--- config.mk ---
export PLATFORM = asap7
export DESIGN_NAME = alu_cmd_driver
export DESIGN_NICKNAME = d
export VERILOG_FILES = /design/src/rtl/alu_pkg.sv /design/src/rtl/alu_cmd_fifo.sv /design/src/rtl/alu_cmd_driver.sv
export SDC_FILE = /design/constraint.sdc
export NUM_CORES = 1
export LEC_CHECK = 0
export BUFFER_PORTS_ARGS = -buffer_cell BUFx4_ASAP7_75t_R
export CAP_MARGIN = 5
export CORE_MARGIN = 0.75
export CORE_UTILIZATION = 35
export CORNER = WC
export DETAILED_ROUTE_END_ITERATION = 8
export SLEW_MARGIN = 15
export SYNTH_ARGS = -nofsm -noshare
export SYNTH_HDL_FRONTEND = slang
export SYNTH_HIERARCHICAL = 1
export SYNTH_MINIMUM_KEEP_SIZE = 0
export SYNTH_SLANG_ARGS = --single-unit
--- constraint.sdc ---
# times in ps, capacitances in fF
create_clock -name clk -period 1190 [get_ports clk]
set_input_delay 238 -clock clk [delete_from_list [all_inputs] [get_ports clk]]
set_output_delay 238 -clock clk [all_outputs]
set_load 5 [all_outputs]
--- src/rtl/alu_pkg.sv ---
// Shared definitions for the ALU command driver: default widths, opcode
// encodings and the driver FSM state type.
package alu_pkg;

  localparam int ALU_WIDTH = 4;
  localparam int ALU_OP_W  = 3;

  localparam logic [2:0] OP_ADD = 3'd0;
  localparam logic [2:0] OP_SUB = 3'd1;
  localparam logic [2:0] OP_NOT = 3'd2;
  localparam logic [2:0] OP_AND = 3'd3;
  localparam logic [2:0] OP_OR  = 3'd4;
  localparam logic [2:0] OP_XOR = 3'd5;
  localparam logic [2:0] OP_LT  = 3'd6;
  localparam logic [2:0] OP_EQ  = 3'd7;

  typedef enum logic [1:0] {
    ST_IDLE  = 2'd0,
    ST_DRIVE = 2'd1,
    ST_HOLD  = 2'd2
  } drv_state_e;

endpackage

--- src/rtl/alu_cmd_fifo.sv ---
// Synchronous command FIFO with fall-through head; full/empty derived from
// read/write pointers carrying one extra wrap bit.
module alu_cmd_fifo #(
  parameter int W     = 8,
  parameter int DEPTH = 4
) (
  input  logic         clk,
  input  logic         rst,
  input  logic         push,
  input  logic         pop,
  input  logic [W-1:0] wr_data,
  output logic [W-1:0] rd_data,
  output logic         full,
  output logic         empty
);

  localparam int AW = $clog2(DEPTH);

  logic [AW:0]  wr_ptr_q, wr_ptr_d;
  logic [AW:0]  rd_ptr_q, rd_ptr_d;
  logic [W-1:0] mem_q [DEPTH];
  logic         do_push;
  logic         do_pop;

  assign empty   = (wr_ptr_q == rd_ptr_q);
  assign full    = (wr_ptr_q[AW] != rd_ptr_q[AW]) &&
                   (wr_ptr_q[AW-1:0] == rd_ptr_q[AW-1:0]);
  assign rd_data = mem_q[rd_ptr_q[AW-1:0]];

  always_comb begin
    do_push  = push && !full;
    do_pop   = pop && !empty;
    wr_ptr_d = wr_ptr_q;
    rd_ptr_d = rd_ptr_q;
    if (do_push) wr_ptr_d = wr_ptr_q + {{AW{1'b0}}, 1'b1};
    if (do_pop)  rd_ptr_d = rd_ptr_q + {{AW{1'b0}}, 1'b1};
  end

  always_ff @(posedge clk or posedge rst) begin
    if (rst) begin
      wr_ptr_q <= '0;
      rd_ptr_q <= '0;
    end else begin
      wr_ptr_q <= wr_ptr_d;
      rd_ptr_q <= rd_ptr_d;
    end
  end

  always_ff @(posedge clk) begin
    if (do_push) mem_q[wr_ptr_q[AW-1:0]] <= wr_data;
  end

endmodule

--- src/rtl/alu_cmd_driver.sv ---
// Initiator for the combinational ALU: buffers commands, drives the ALU
// inputs, captures its outputs and offers them on a result stream.
// Optional carry chaining is enabled by defining ALU_CHAIN_EN.
module alu_cmd_driver
  import alu_pkg::*;
#(
  parameter int WIDTH = ALU_WIDTH,
  parameter int DEPTH = 4,
  parameter int OP_W  = ALU_OP_W
) (
  input  logic             clk,
  input  logic             rst,
  input  logic             cmd_valid,
  output logic             cmd_ready,
  input  logic [OP_W-1:0]  cmd_op,
  input  logic             cmd_c,
  input  logic [WIDTH-1:0] cmd_x,
  input  logic [WIDTH-1:0] cmd_y,
  input  logic             cmd_chain,
  output logic [OP_W-1:0]  alu_op,
  output logic             alu_in_c,
  output logic [WIDTH-1:0] alu_in_x,
  output logic [WIDTH-1:0] alu_in_y,
  input  logic [WIDTH-1:0] alu_out_s,
  input  logic             alu_out_c,
  input  logic             alu_zero,
  input  logic             alu_overflow,
  output logic             res_valid,
  input  logic             res_ready,
  output logic [WIDTH-1:0] res_s,
  output logic             res_c,
  output logic             res_zero,
  output logic             res_ovf,
  output logic             busy
);

  localparam int FW = OP_W + 2 + 2 * WIDTH;

  drv_state_e       state_q, state_d;
  logic [OP_W-1:0]  alu_op_q, alu_op_d;
  logic             alu_in_c_q, alu_in_c_d;
  logic [WIDTH-1:0] alu_in_x_q, alu_in_x_d;
  logic [WIDTH-1:0] alu_in_y_q, alu_in_y_d;
  logic             res_valid_q, res_valid_d;
  logic [WIDTH-1:0] res_s_q, res_s_d;
  logic             res_c_q, res_c_d;
  logic             res_zero_q, res_zero_d;
  logic             res_ovf_q, res_ovf_d;

  logic             fifo_push, fifo_pop, fifo_full, fifo_empty;
  logic [FW-1:0]    fifo_rd_data;
  logic [OP_W-1:0]  head_op;
  logic             head_c, head_chain, head_carry;
  logic [WIDTH-1:0] head_x, head_y;

  alu_cmd_fifo #(
    .W     (FW),
    .DEPTH (DEPTH)
  ) u_fifo (
    .clk     (clk),
    .rst     (rst),
    .push    (fifo_push),
    .pop     (fifo_pop),
    .wr_data ({cmd_op, cmd_c, cmd_chain, cmd_x, cmd_y}),
    .rd_data (fifo_rd_data),
    .full    (fifo_full),
    .empty   (fifo_empty)
  );

  assign cmd_ready = !fifo_full;
  assign fifo_push = cmd_valid && !fifo_full;
  assign {head_op, head_c, head_chain, head_x, head_y} = fifo_rd_data;

`ifdef ALU_CHAIN_EN
  // res_c_q still holds the previous capture when the next command is popped
  assign head_carry = head_chain ? res_c_q : head_c;
`else
  logic unused_chain;
  assign unused_chain = head_chain;
  assign head_carry   = head_c;
`endif

  always_comb begin
    state_d     = state_q;
    alu_op_d    = alu_op_q;
    alu_in_c_d  = alu_in_c_q;
    alu_in_x_d  = alu_in_x_q;
    alu_in_y_d  = alu_in_y_q;
    res_valid_d = res_valid_q;
    res_s_d     = res_s_q;
    res_c_d     = res_c_q;
    res_zero_d  = res_zero_q;
    res_ovf_d   = res_ovf_q;
    fifo_pop    = 1'b0;

    unique case (state_q)
      ST_IDLE: begin
        if (!fifo_empty) begin
          fifo_pop   = 1'b1;
          alu_op_d   = head_op;
          alu_in_c_d = head_carry;
          alu_in_x_d = head_x;
          alu_in_y_d = head_y;
          state_d    = ST_DRIVE;
        end
      end
      ST_DRIVE: begin
        res_s_d     = alu_out_s;
        res_c_d     = alu_out_c;
        res_zero_d  = alu_zero;
        res_ovf_d   = alu_overflow;
        res_valid_d = 1'b1;
        state_d     = ST_HOLD;
      end
      ST_HOLD: begin
        if (res_ready) begin
          res_valid_d = 1'b0;
          if (!fifo_empty) begin
            fifo_pop   = 1'b1;
            alu_op_d   = head_op;
            alu_in_c_d = head_carry;
            alu_in_x_d = head_x;
            alu_in_y_d = head_y;
            state_d    = ST_DRIVE;
          end else begin
            state_d    = ST_IDLE;
          end
        end
      end
      default: state_d = ST_IDLE;
    endcase
  end

  always_ff @(posedge clk or posedge rst) begin
    if (rst) begin
      state_q     <= ST_IDLE;
      alu_op_q    <= '0;
      alu_in_c_q  <= 1'b0;
      alu_in_x_q  <= '0;
      alu_in_y_q  <= '0;
      res_valid_q <= 1'b0;
      res_s_q     <= '0;
      res_c_q     <= 1'b0;
      res_zero_q  <= 1'b0;
      res_ovf_q   <= 1'b0;
    end else begin
      state_q     <= state_d;
      alu_op_q    <= alu_op_d;
      alu_in_c_q  <= alu_in_c_d;
      alu_in_x_q  <= alu_in_x_d;
      alu_in_y_q  <= alu_in_y_d;
      res_valid_q <= res_valid_d;
      res_s_q     <= res_s_d;
      res_c_q     <= res_c_d;
      res_zero_q  <= res_zero_d;
      res_ovf_q   <= res_ovf_d;
    end
  end

  assign alu_op    = alu_op_q;
  assign alu_in_c  = alu_in_c_q;
  assign alu_in_x  = alu_in_x_q;
  assign alu_in_y  = alu_in_y_q;
  assign res_valid = res_valid_q;
  assign res_s     = res_s_q;
  assign res_c     = res_c_q;
  assign res_zero  = res_zero_q;
  assign res_ovf   = res_ovf_q;
  assign busy      = (state_q != ST_IDLE) || !fifo_empty;

endmodule

======== Yosys cells after proc, flatten, opt, wreduce, memory -nomap -nowiden ========
Memories as Yosys holds them, arrays and structs flattened.
Cells that the tools add are included.
operators by class
  add/subtract/negate cells ............... 2
  multiply operators ...................... 0
  div/mod/pow operators ................... 0
  order comparisons ....................... 0
  equality and inequality tests ........... 7
  shift operators ......................... 0
  multiplexer cells ....................... 23
  bitwise operators ....................... 0
  reductions and logical operators ........ 14
operators with widths
  operator                                                         count
  4-bit two-way mux                                                4
  4-bit case mux with 2 select lines                               2
  1-bit two-way mux                                                8
  3-bit by 1-bit adder with 3-bit output, second input constant    2
  3-bit two-way mux                                                2
  1-bit case mux with 2 select lines                               3
  2-bit case mux with 3 select lines                               1
  3-bit case mux with 2 select lines                               1
  2-bit AND reduction                                              3
  2-bit nonzero test                                               3
  1-bit logical AND                                                4
  2-bit two-way mux                                                2
  2-bit inequality test, second input constant                     2
  3-bit == test                                                    1
  2-bit by 1-bit == test with 1-bit output, second input constant  1
  2-bit == test                                                    1
  2-bit == test, second input constant                             1
  1-bit zero test                                                  2
  2-bit zero test                                                  1
  1-bit logical OR                                                 1
  1-bit inequality test                                            1
storage, ports and cells
  register bits after elaboration ......... 28
  bits in latches ......................... 0
  bits in writable memories ............... 52
  memory bits (read-only) ................. 0
  input port bits ......................... 24
  output and inout bits ................... 22
  logic and storage cells ................. 59
  memories ................................ 1
memories
  name          depth  width  read ports  clocked after memory_dff  wr ports  RTL line            RTL
  u_fifo.mem_q  4      13     1           0                         1         alu_cmd_fifo.sv:21  logic [W-1:0] mem_q [DEPTH];

======== Depth between registers and ports, before layout ========
Gate-level depths: netlist of run 1.
  depth after elaboration ................. 7
  gate-level depth with buffers ........... 12

======== Hierarchy ========
The synthesis of run 1 kept the hierarchy.
modules (own cells, without submodules)
  module          times used  cells an instance  area an instance (µm²)
  alu_cmd_fifo    1           318                41.436
  alu_cmd_driver  1           104                14.930

======== Worst setup path after synthesis of run 1 ========
OpenSTA, ideal clock, no wires.
  kind .................................... flip-flop to output port
  from .................................... reg u_fifo.wr_ptr_q[0]
  to ...................................... out busy
  data arrival time ....................... 386.6 ps
  required time ........................... 952.0 ps
  path slack .............................. 565.4 ps
  stages on the path, launching flop included .. 7
  buffers on the path ..................... 2
  path through ............................ DFFASRHQNx1 -> XNOR2x2 -> AND3x1 -> BUFx2 -> BUFx2 -> AND3x1 -> INVx1
on the way
  cells in the longest elaborated chain, start to end .. 3
RTL lines
  element                 RTL line               RTL
  start, declared         alu_cmd_fifo.sv:19     logic [AW:0] wr_ptr_q, wr_ptr_d;
  start signal, assigned  alu_cmd_fifo.sv:44     wr_ptr_q <= wr_ptr_d;
  3-bit == test           alu_cmd_fifo.sv:25     assign empty = (wr_ptr_q == rd_ptr_q);
  net fifo_empty          alu_cmd_driver.sv:50   logic fifo_push, fifo_pop, fifo_full, fifo_empty;
  1-bit zero test         alu_cmd_driver.sv:169  assign busy = (state_q != ST_IDLE) || !fifo_empty;
  1-bit logical OR        alu_cmd_driver.sv:169
  end, declared           alu_cmd_driver.sv:34   output logic busy
The timed path passes the listed nets, and every way through them passes these cells.

======== Worst setup path in the final report of run 1 ========
  from .................................... reg u_fifo.rd_ptr_q[1]
  to ...................................... out busy
on the way
  cells in the longest elaborated chain, start to end .. 3
RTL lines
  element                 RTL line               RTL
  start, declared         alu_cmd_fifo.sv:20     logic [AW:0] rd_ptr_q, rd_ptr_d;
  start signal, assigned  alu_cmd_fifo.sv:45     rd_ptr_q <= rd_ptr_d;
  3-bit == test           alu_cmd_fifo.sv:25
  net fifo_empty          alu_cmd_driver.sv:50
  1-bit zero test         alu_cmd_driver.sv:169
  1-bit logical OR        alu_cmd_driver.sv:169
The timed path passes the listed nets, and every way through them passes these cells.

==> results of run 1 <==
[routing by layer]
metal / global-route usage / vias to the layer above / part of all wire
M1: - / 1424 / -
M2: 0.1598 / 1982 / 0.42
M3: 0.1288 / 156 / 0.46
M4: 0.02328 / 28 / 0.087
M5: 0.02264 / 0 / 0.025
M6: 0 / 0 / 0
M7: 0 / - / 0
[worst max-delay path, stage by stage (launching register included)]
cell and delay (ps):
DFFASRHQNx1 85, BUFx3 116, XNOR2x1 88, AND3x1 124
AND3x1 57, INVx1 14, BUFx4 47
[per-stage QoR]
step	worst slack [ps]	hold slack [ps]	instance area, um2	power [mW]	util
floorplan	565.4	94.21	54.98	0.3151	-
global placement	393.3	96.19	59.69	0.3372	0.3973
detailed placement	387.6	96.33	59.69	0.3398	0.3973
CTS	316.9	97.12	61.64	0.3816	0.4103
global route	282.6	99.12	61.64	0.3953	0.4103
finish	322.9	97.00	61.64	0.3804	0.4103
[power by group]
| part | internal, mW | switching [mW] |
|---|---|---|
| clock network | 0.0221 | 0.0205 |
| logic | 0.103 | 0.103 |
| registers | 0.112 | 0.0185 |
| total | 0.237 | 0.142 |
[area by class of cell]
cell class | instances | area (um2)
fill | 752 | 88.60
sequential | 76 | 24.61
multi-input combinational | 235 | 23.93
timing repair buffer | 46 | 4.651
inverter | 60 | 2.654
tap | 90 | 2.624
clock buffer | 14 | 1.779
tie | 28 | 1.225
clock inverter | 2 | 0.1750
[state kept, by name, summed over array words and instances (netlist names)]
register         count
u_fifo/mem_q        48
alu_in_x             4
alu_in_y             4
res_s                4
alu_op               3
u_fifo/rd_ptr_q      3
u_fifo/wr_ptr_q      3
state_q              2
alu_in_c             1
res_c                1
res_ovf              1
res_valid            1
res_zero             1
[path summary, 6_finish.rpt]
kind                            depth (start not counted)  slack, ps            endpoint          startpoint
worst min register to register                          2         97  u_fifo/mem_q[3][1]  u_fifo/mem_q[3][1]
worst max-delay path                                    6        323                busy  u_fifo/rd_ptr_q[1]
min in group asynchronous                               2        170  u_fifo/rd_ptr_q[2]                 rst
max in group asynchronous                               3        936         alu_in_x[2]                 rst
worst max register to register                          9        378  u_fifo/mem_q[3][4]  u_fifo/rd_ptr_q[1]
worst min-delay path                                    2         97  u_fifo/mem_q[3][1]  u_fifo/mem_q[3][1]
==> key figures, run 1 <==
Outcome
  – Status: complete, no violations

STA
  – Fin. max-slew vios: 0
  – Clk_skew: 6.111 ps
  – RSZ-0062 raised after global routing: no
  – Fmax: 1153 MHz
  – Rel. slew slack: 0.2685
  – Final setup fails: 0
  – Crit path time final: 867.1 ps
  – Crit share post-route: 0.7286
  – Hold Fails Final Rpt: 0
  – Total negative slack: 0 ps
  – Slew of the pin with the lowest slew margin: 234.1 ps

Finish
  – Non-filler cells, final: 551
  – ANT cells: 0
  – Most frequent cells in the layout: INVx1, BUFx4, DFFHQNx1
  – Most common cell after layout, fill and taps aside: INVx1
  – Area growth from synthesis to layout: 14.49%
  – Final #Nets: 480
  – Layout cell share with drive strength beyond 1: 0.3254

GRT
  – Vias in the first global route: 3398
  – Global route overflow: 0
  – First-pass GRT wire length: 1668 um
  – Largest net degree at the start of global routing: 52
  – Tot GR Track Use: 0.06823

Clock network
  – TritonCTS clock tree: done
  – CTS Sinks: 76
  – CTS Buf Count: 9
  – Post CTS Setup Buffer Count: 0
  – Clk buf depth: 2
  – Clock root buffer: BUFx4
  – Clock-pin slew on the worst setup and hold paths: 34 ps
  – H-tree lvl count: 3
  – # hold bufs at CTS: 0
  – Post-CTS Resized: 0
  – Clock latency on the worst-skew pair: 93 ps

Power
  – Pwr Density: 6170 nW/um2
  – Worst VDD drop: 1.474 mV
  – Leak Pwr: 606.9 nW

Hold path
  – HP Class: flip-flop to flip-flop

Floorplanning
  – Initial core utilization: 0.3584
  – Row count: 45
  – DIE AREA: 193.3 um2
  – Ports: 46
  – Die Span Y: 13.90 um
  – Core ar.: 150.2 um2
  – Die width: 13.90 um

Synth
  – Syn. warnings: 33
  – Avg Synthesized Cell Area: 0.1336 um2
  – Mapped Cells: 403
  – Netlist Area Pre-Place: 53.84 um2

Drt
  – ANT nets after route: 0
  – Routed length per instance: 1.869 um
  – M4 wire len: 90 um
  – Via count: 3590
  – First-pass DRT Iterations: 4
  – Post-DR vias/cell: 6.515
  – Drt initial violations: 105
  – M2 wire length: 436 um
  – # DRC: 0
  – M3 WL: 476 um
  – DRT Wirelength: 1030 um

Place
  – Placed Cells incl. Taps: 535
  – PortBufs: 44
  – Routability cong.: 0.5351
  – Post-DP HPWL: 681.7 um

Flow run
  – Number of max-cap violations: 0

Setup path
  – Setup CP Type: flip-flop to output pin
  – Max FO, Critical Path: 51
  – Worst Setup End Kind: output pin
  – Crit path launch type: flip-flop
  – Worst Path Required: 952 ps
  – Crit path arrival time: 629 ps
Power figures use the tool's default switching activity.
==> inputs of run 2 (changes only) <==
Clock period 1190 ps to 850 ps, I/O delays scaled along.
==> run 2 against run 1 <==
Hold slack better by 0.29 ps; setup slack worse by 220 ps; clock skew down 0.21 ps; critical path depth down 1; critical path type unchanged; core utilization up 0.12 points; design area up 0.28%; via count up 3.4%.
==> key figures, run 2 (synthesis results as in run 1) <==
Outcome
  – Status: complete, no violations

STA
  – RSZ-0062 raised after global routing: no
  – Hold Fails Final Rpt: 0
  – Clk_skew: 5.903 ps
  – Crit share post-route: 0.8819
  – Fin. max-slew vios: 0
  – Crit path time final: 749.6 ps
  – Slew of the pin with the lowest slew margin: 177.5 ps
  – Final setup fails: 0
  – Fmax: 1334 MHz
  – Final setup margin: 100.4 ps
  – Total negative slack: 0 ps
  – Rel. slew slack: 0.4454

Setup path
  – CP Buf/Inv Count: 2
  – Setup CP Type: flip-flop to output pin
  – CP most frequent cell: AND3x1
  – Crit path launch type: flip-flop
  – Worst path cell trace: XNOR2x1 > AND3x1 > AND3x1 > INVx1 > BUFx4
  – CP peak stage delay: 162 ps
  – Worst path slowest cell: DFFASRHQNx1
  – CP delay by family, top: simple AND/OR/NAND/NOR gates
  – Crit path arrival time: 580 ps
  – Worst Setup End Kind: output pin
  – WP depth: 5
  – Worst Path Required: 680 ps
  – R2R depth: 6
  – Max FO, Critical Path: 16

Drt
  – ANT nets after route: 0
  – M2 wire length: 456 um
  – # DRC: 0
  – M4 wire len: 84 um
  – DRT Wirelength: 1045 um
  – M3 WL: 480 um
  – First-pass DRT Iterations: 3
  – Via count: 3712
  – Drt initial violations: 49
  – Routed length per instance: 1.873 um
  – Post-DR vias/cell: 6.652

Place
  – Placed Cells incl. Taps: 541
  – Routability cong.: 0.5334
  – Placed Area: 60.11 um2
  – Pre-CTS WS: 205.0 ps
  – Post-DP HPWL: 700.3 um
  – PortBufs: 44

Clock network
  – Clock latency on the worst-skew pair: 93 ps
  – Clock-pin slew on the worst setup and hold paths: 35 ps
  – # hold bufs at CTS: 0
  – H-tree lvl count: 3
  – Post CTS Setup Buffer Count: 0
  – CTS Sinks: 76
  – Post-CTS Resized: 0
  – CTS Buf Count: 9
  – Clk buf depth: 2
  – TritonCTS clock tree: done
  – Clock root buffer: BUFx4

Finish
  – Non-filler cells, final: 558
  – Most common cell after layout, fill and taps aside: INVx1
  – Reg area: 24.61 um2
  – Area occupied by multi-input gates: 23.93 um2
  – Final #Nets: 488
  – Filler Cells Inserted: 781
  – ANT cells: 0
  – Finished Cell Area: 61.82 um2
  – Layout cell share with drive strength beyond 1: 0.3355
  – Max reg flops: 48
  – Most frequent cells in the layout: INVx1, BUFx4, DFFHQNx1
  – Area growth from synthesis to layout: 14.81%

Flow run
  – Number of max-cap violations: 0

GRT
  – Largest net degree at the start of global routing: 41
  – First-pass GRT wire length: 1661 um
  – Vias in the first global route: 3394
  – Global route overflow: 0
  – Tot GR Track Use: 0.06793

Floorplanning
  – Initial core utilization: 0.3584
  – Row count: 45
  – Die width: 13.90 um
  – Core ar.: 150.2 um2
  – DIE AREA: 193.3 um2
  – Ports: 46
  – Die Span Y: 13.90 um

Power
  – Leak Pwr: 608.7 nW
  – Final Power: 525.6 uW
  – Worst VDD drop: 1.729 mV
  – Pwr Density: 8502 nW/um2

Hold path
  – HP Class: flip-flop to flip-flop
  – Worst hold stages: 2
==> run 2: changes by cell type in the layout (fill, tap and decap cells not counted) <==
| cell | before | now |
|---|---|---|
| BUFx3 | 1 | 0 |
| INVx3 | 2 | 4 |
| BUFx4f | 3 | 0 |
| BUFx10 | 0 | 1 |
| INVx5 | 1 | 0 |
| BUFx2 | 2 | 11 |
| BUFx24 | 1 | 0 |
| BUFx6f | 0 | 1 |
==> run 2: per-stage QoR <==
step | util | hold slack [ps]
3_5_place_dp | 0.4001 | 96.43
6_report | 0.4115 | 97.28
4_1_cts | 0.4091 | 97.50
2_1_floorplan | - | 94.21
3_3_place_gp | 0.4001 | 96.19
5_1_grt | 0.4115 | 94.33
==> run 2: power breakdown <==
part / leakage (nW) / internal [mW] / switching [mW] / total [mW]
clock network: 20.9 / 0.0187 / 0.0281 / 0.0468
logic: 369 / 0.148 / 0.147 / 0.295
registers: 219 / 0.157 / 0.0260 / 0.184
total: 609 / 0.324 / 0.201 / 0.526
==> run 2: worst register-to-register path, stage by stage, from the launching register on <==
cell         delay (ps)
DFFASRHQNx1         162
XNOR2x1              86
AND3x1              122
INVx1                36
OA211x2              91
OA211x2              77
XNOR2x2              45
==> run 2: final cells by class <==
cell class	instances	share of cell area
repair buffers	54	0.08774
well taps	90	0.04245
clock inverters	3	0.003538
clock buffers	12	0.01840
multi-input cells	235	0.3870
flip-flops and latches	76	0.3981
tie cells	28	0.01981
inverters	60	0.04292
==> run 2: final timing paths <==
kind | slack, ps | endpoint | start
setup reg to reg | 209 | u_fifo/rd_ptr_q[1] | u_fifo/rd_ptr_q[1]
setup / recovery | 100 | busy | u_fifo/rd_ptr_q[1]
hold reg to reg | 97 | u_fifo/mem_q[3][9] | u_fifo/mem_q[3][9]
hold / removal | 97 | u_fifo/mem_q[3][9] | u_fifo/mem_q[3][9]
min in group asynchronous | 100 | u_fifo/rd_ptr_q[2] | rst
max in group asynchronous | 664 | alu_in_x[1] | rst
==> run 2: metal layers <==
| layer | up-vias | GRT usage | share of wire |
|---|---|---|---|
| M2 | 2062 | 0.1644 | 0.44 |
| M1 | 1437 | - | - |
| M5 | 0 | 0.02048 | 0.023 |
| M6 | 0 | 0 | 0 |
| M4 | 26 | 0.02307 | 0.080 |
| M3 | 187 | 0.1253 | 0.46 |
| M7 | - | 0 | 0 |
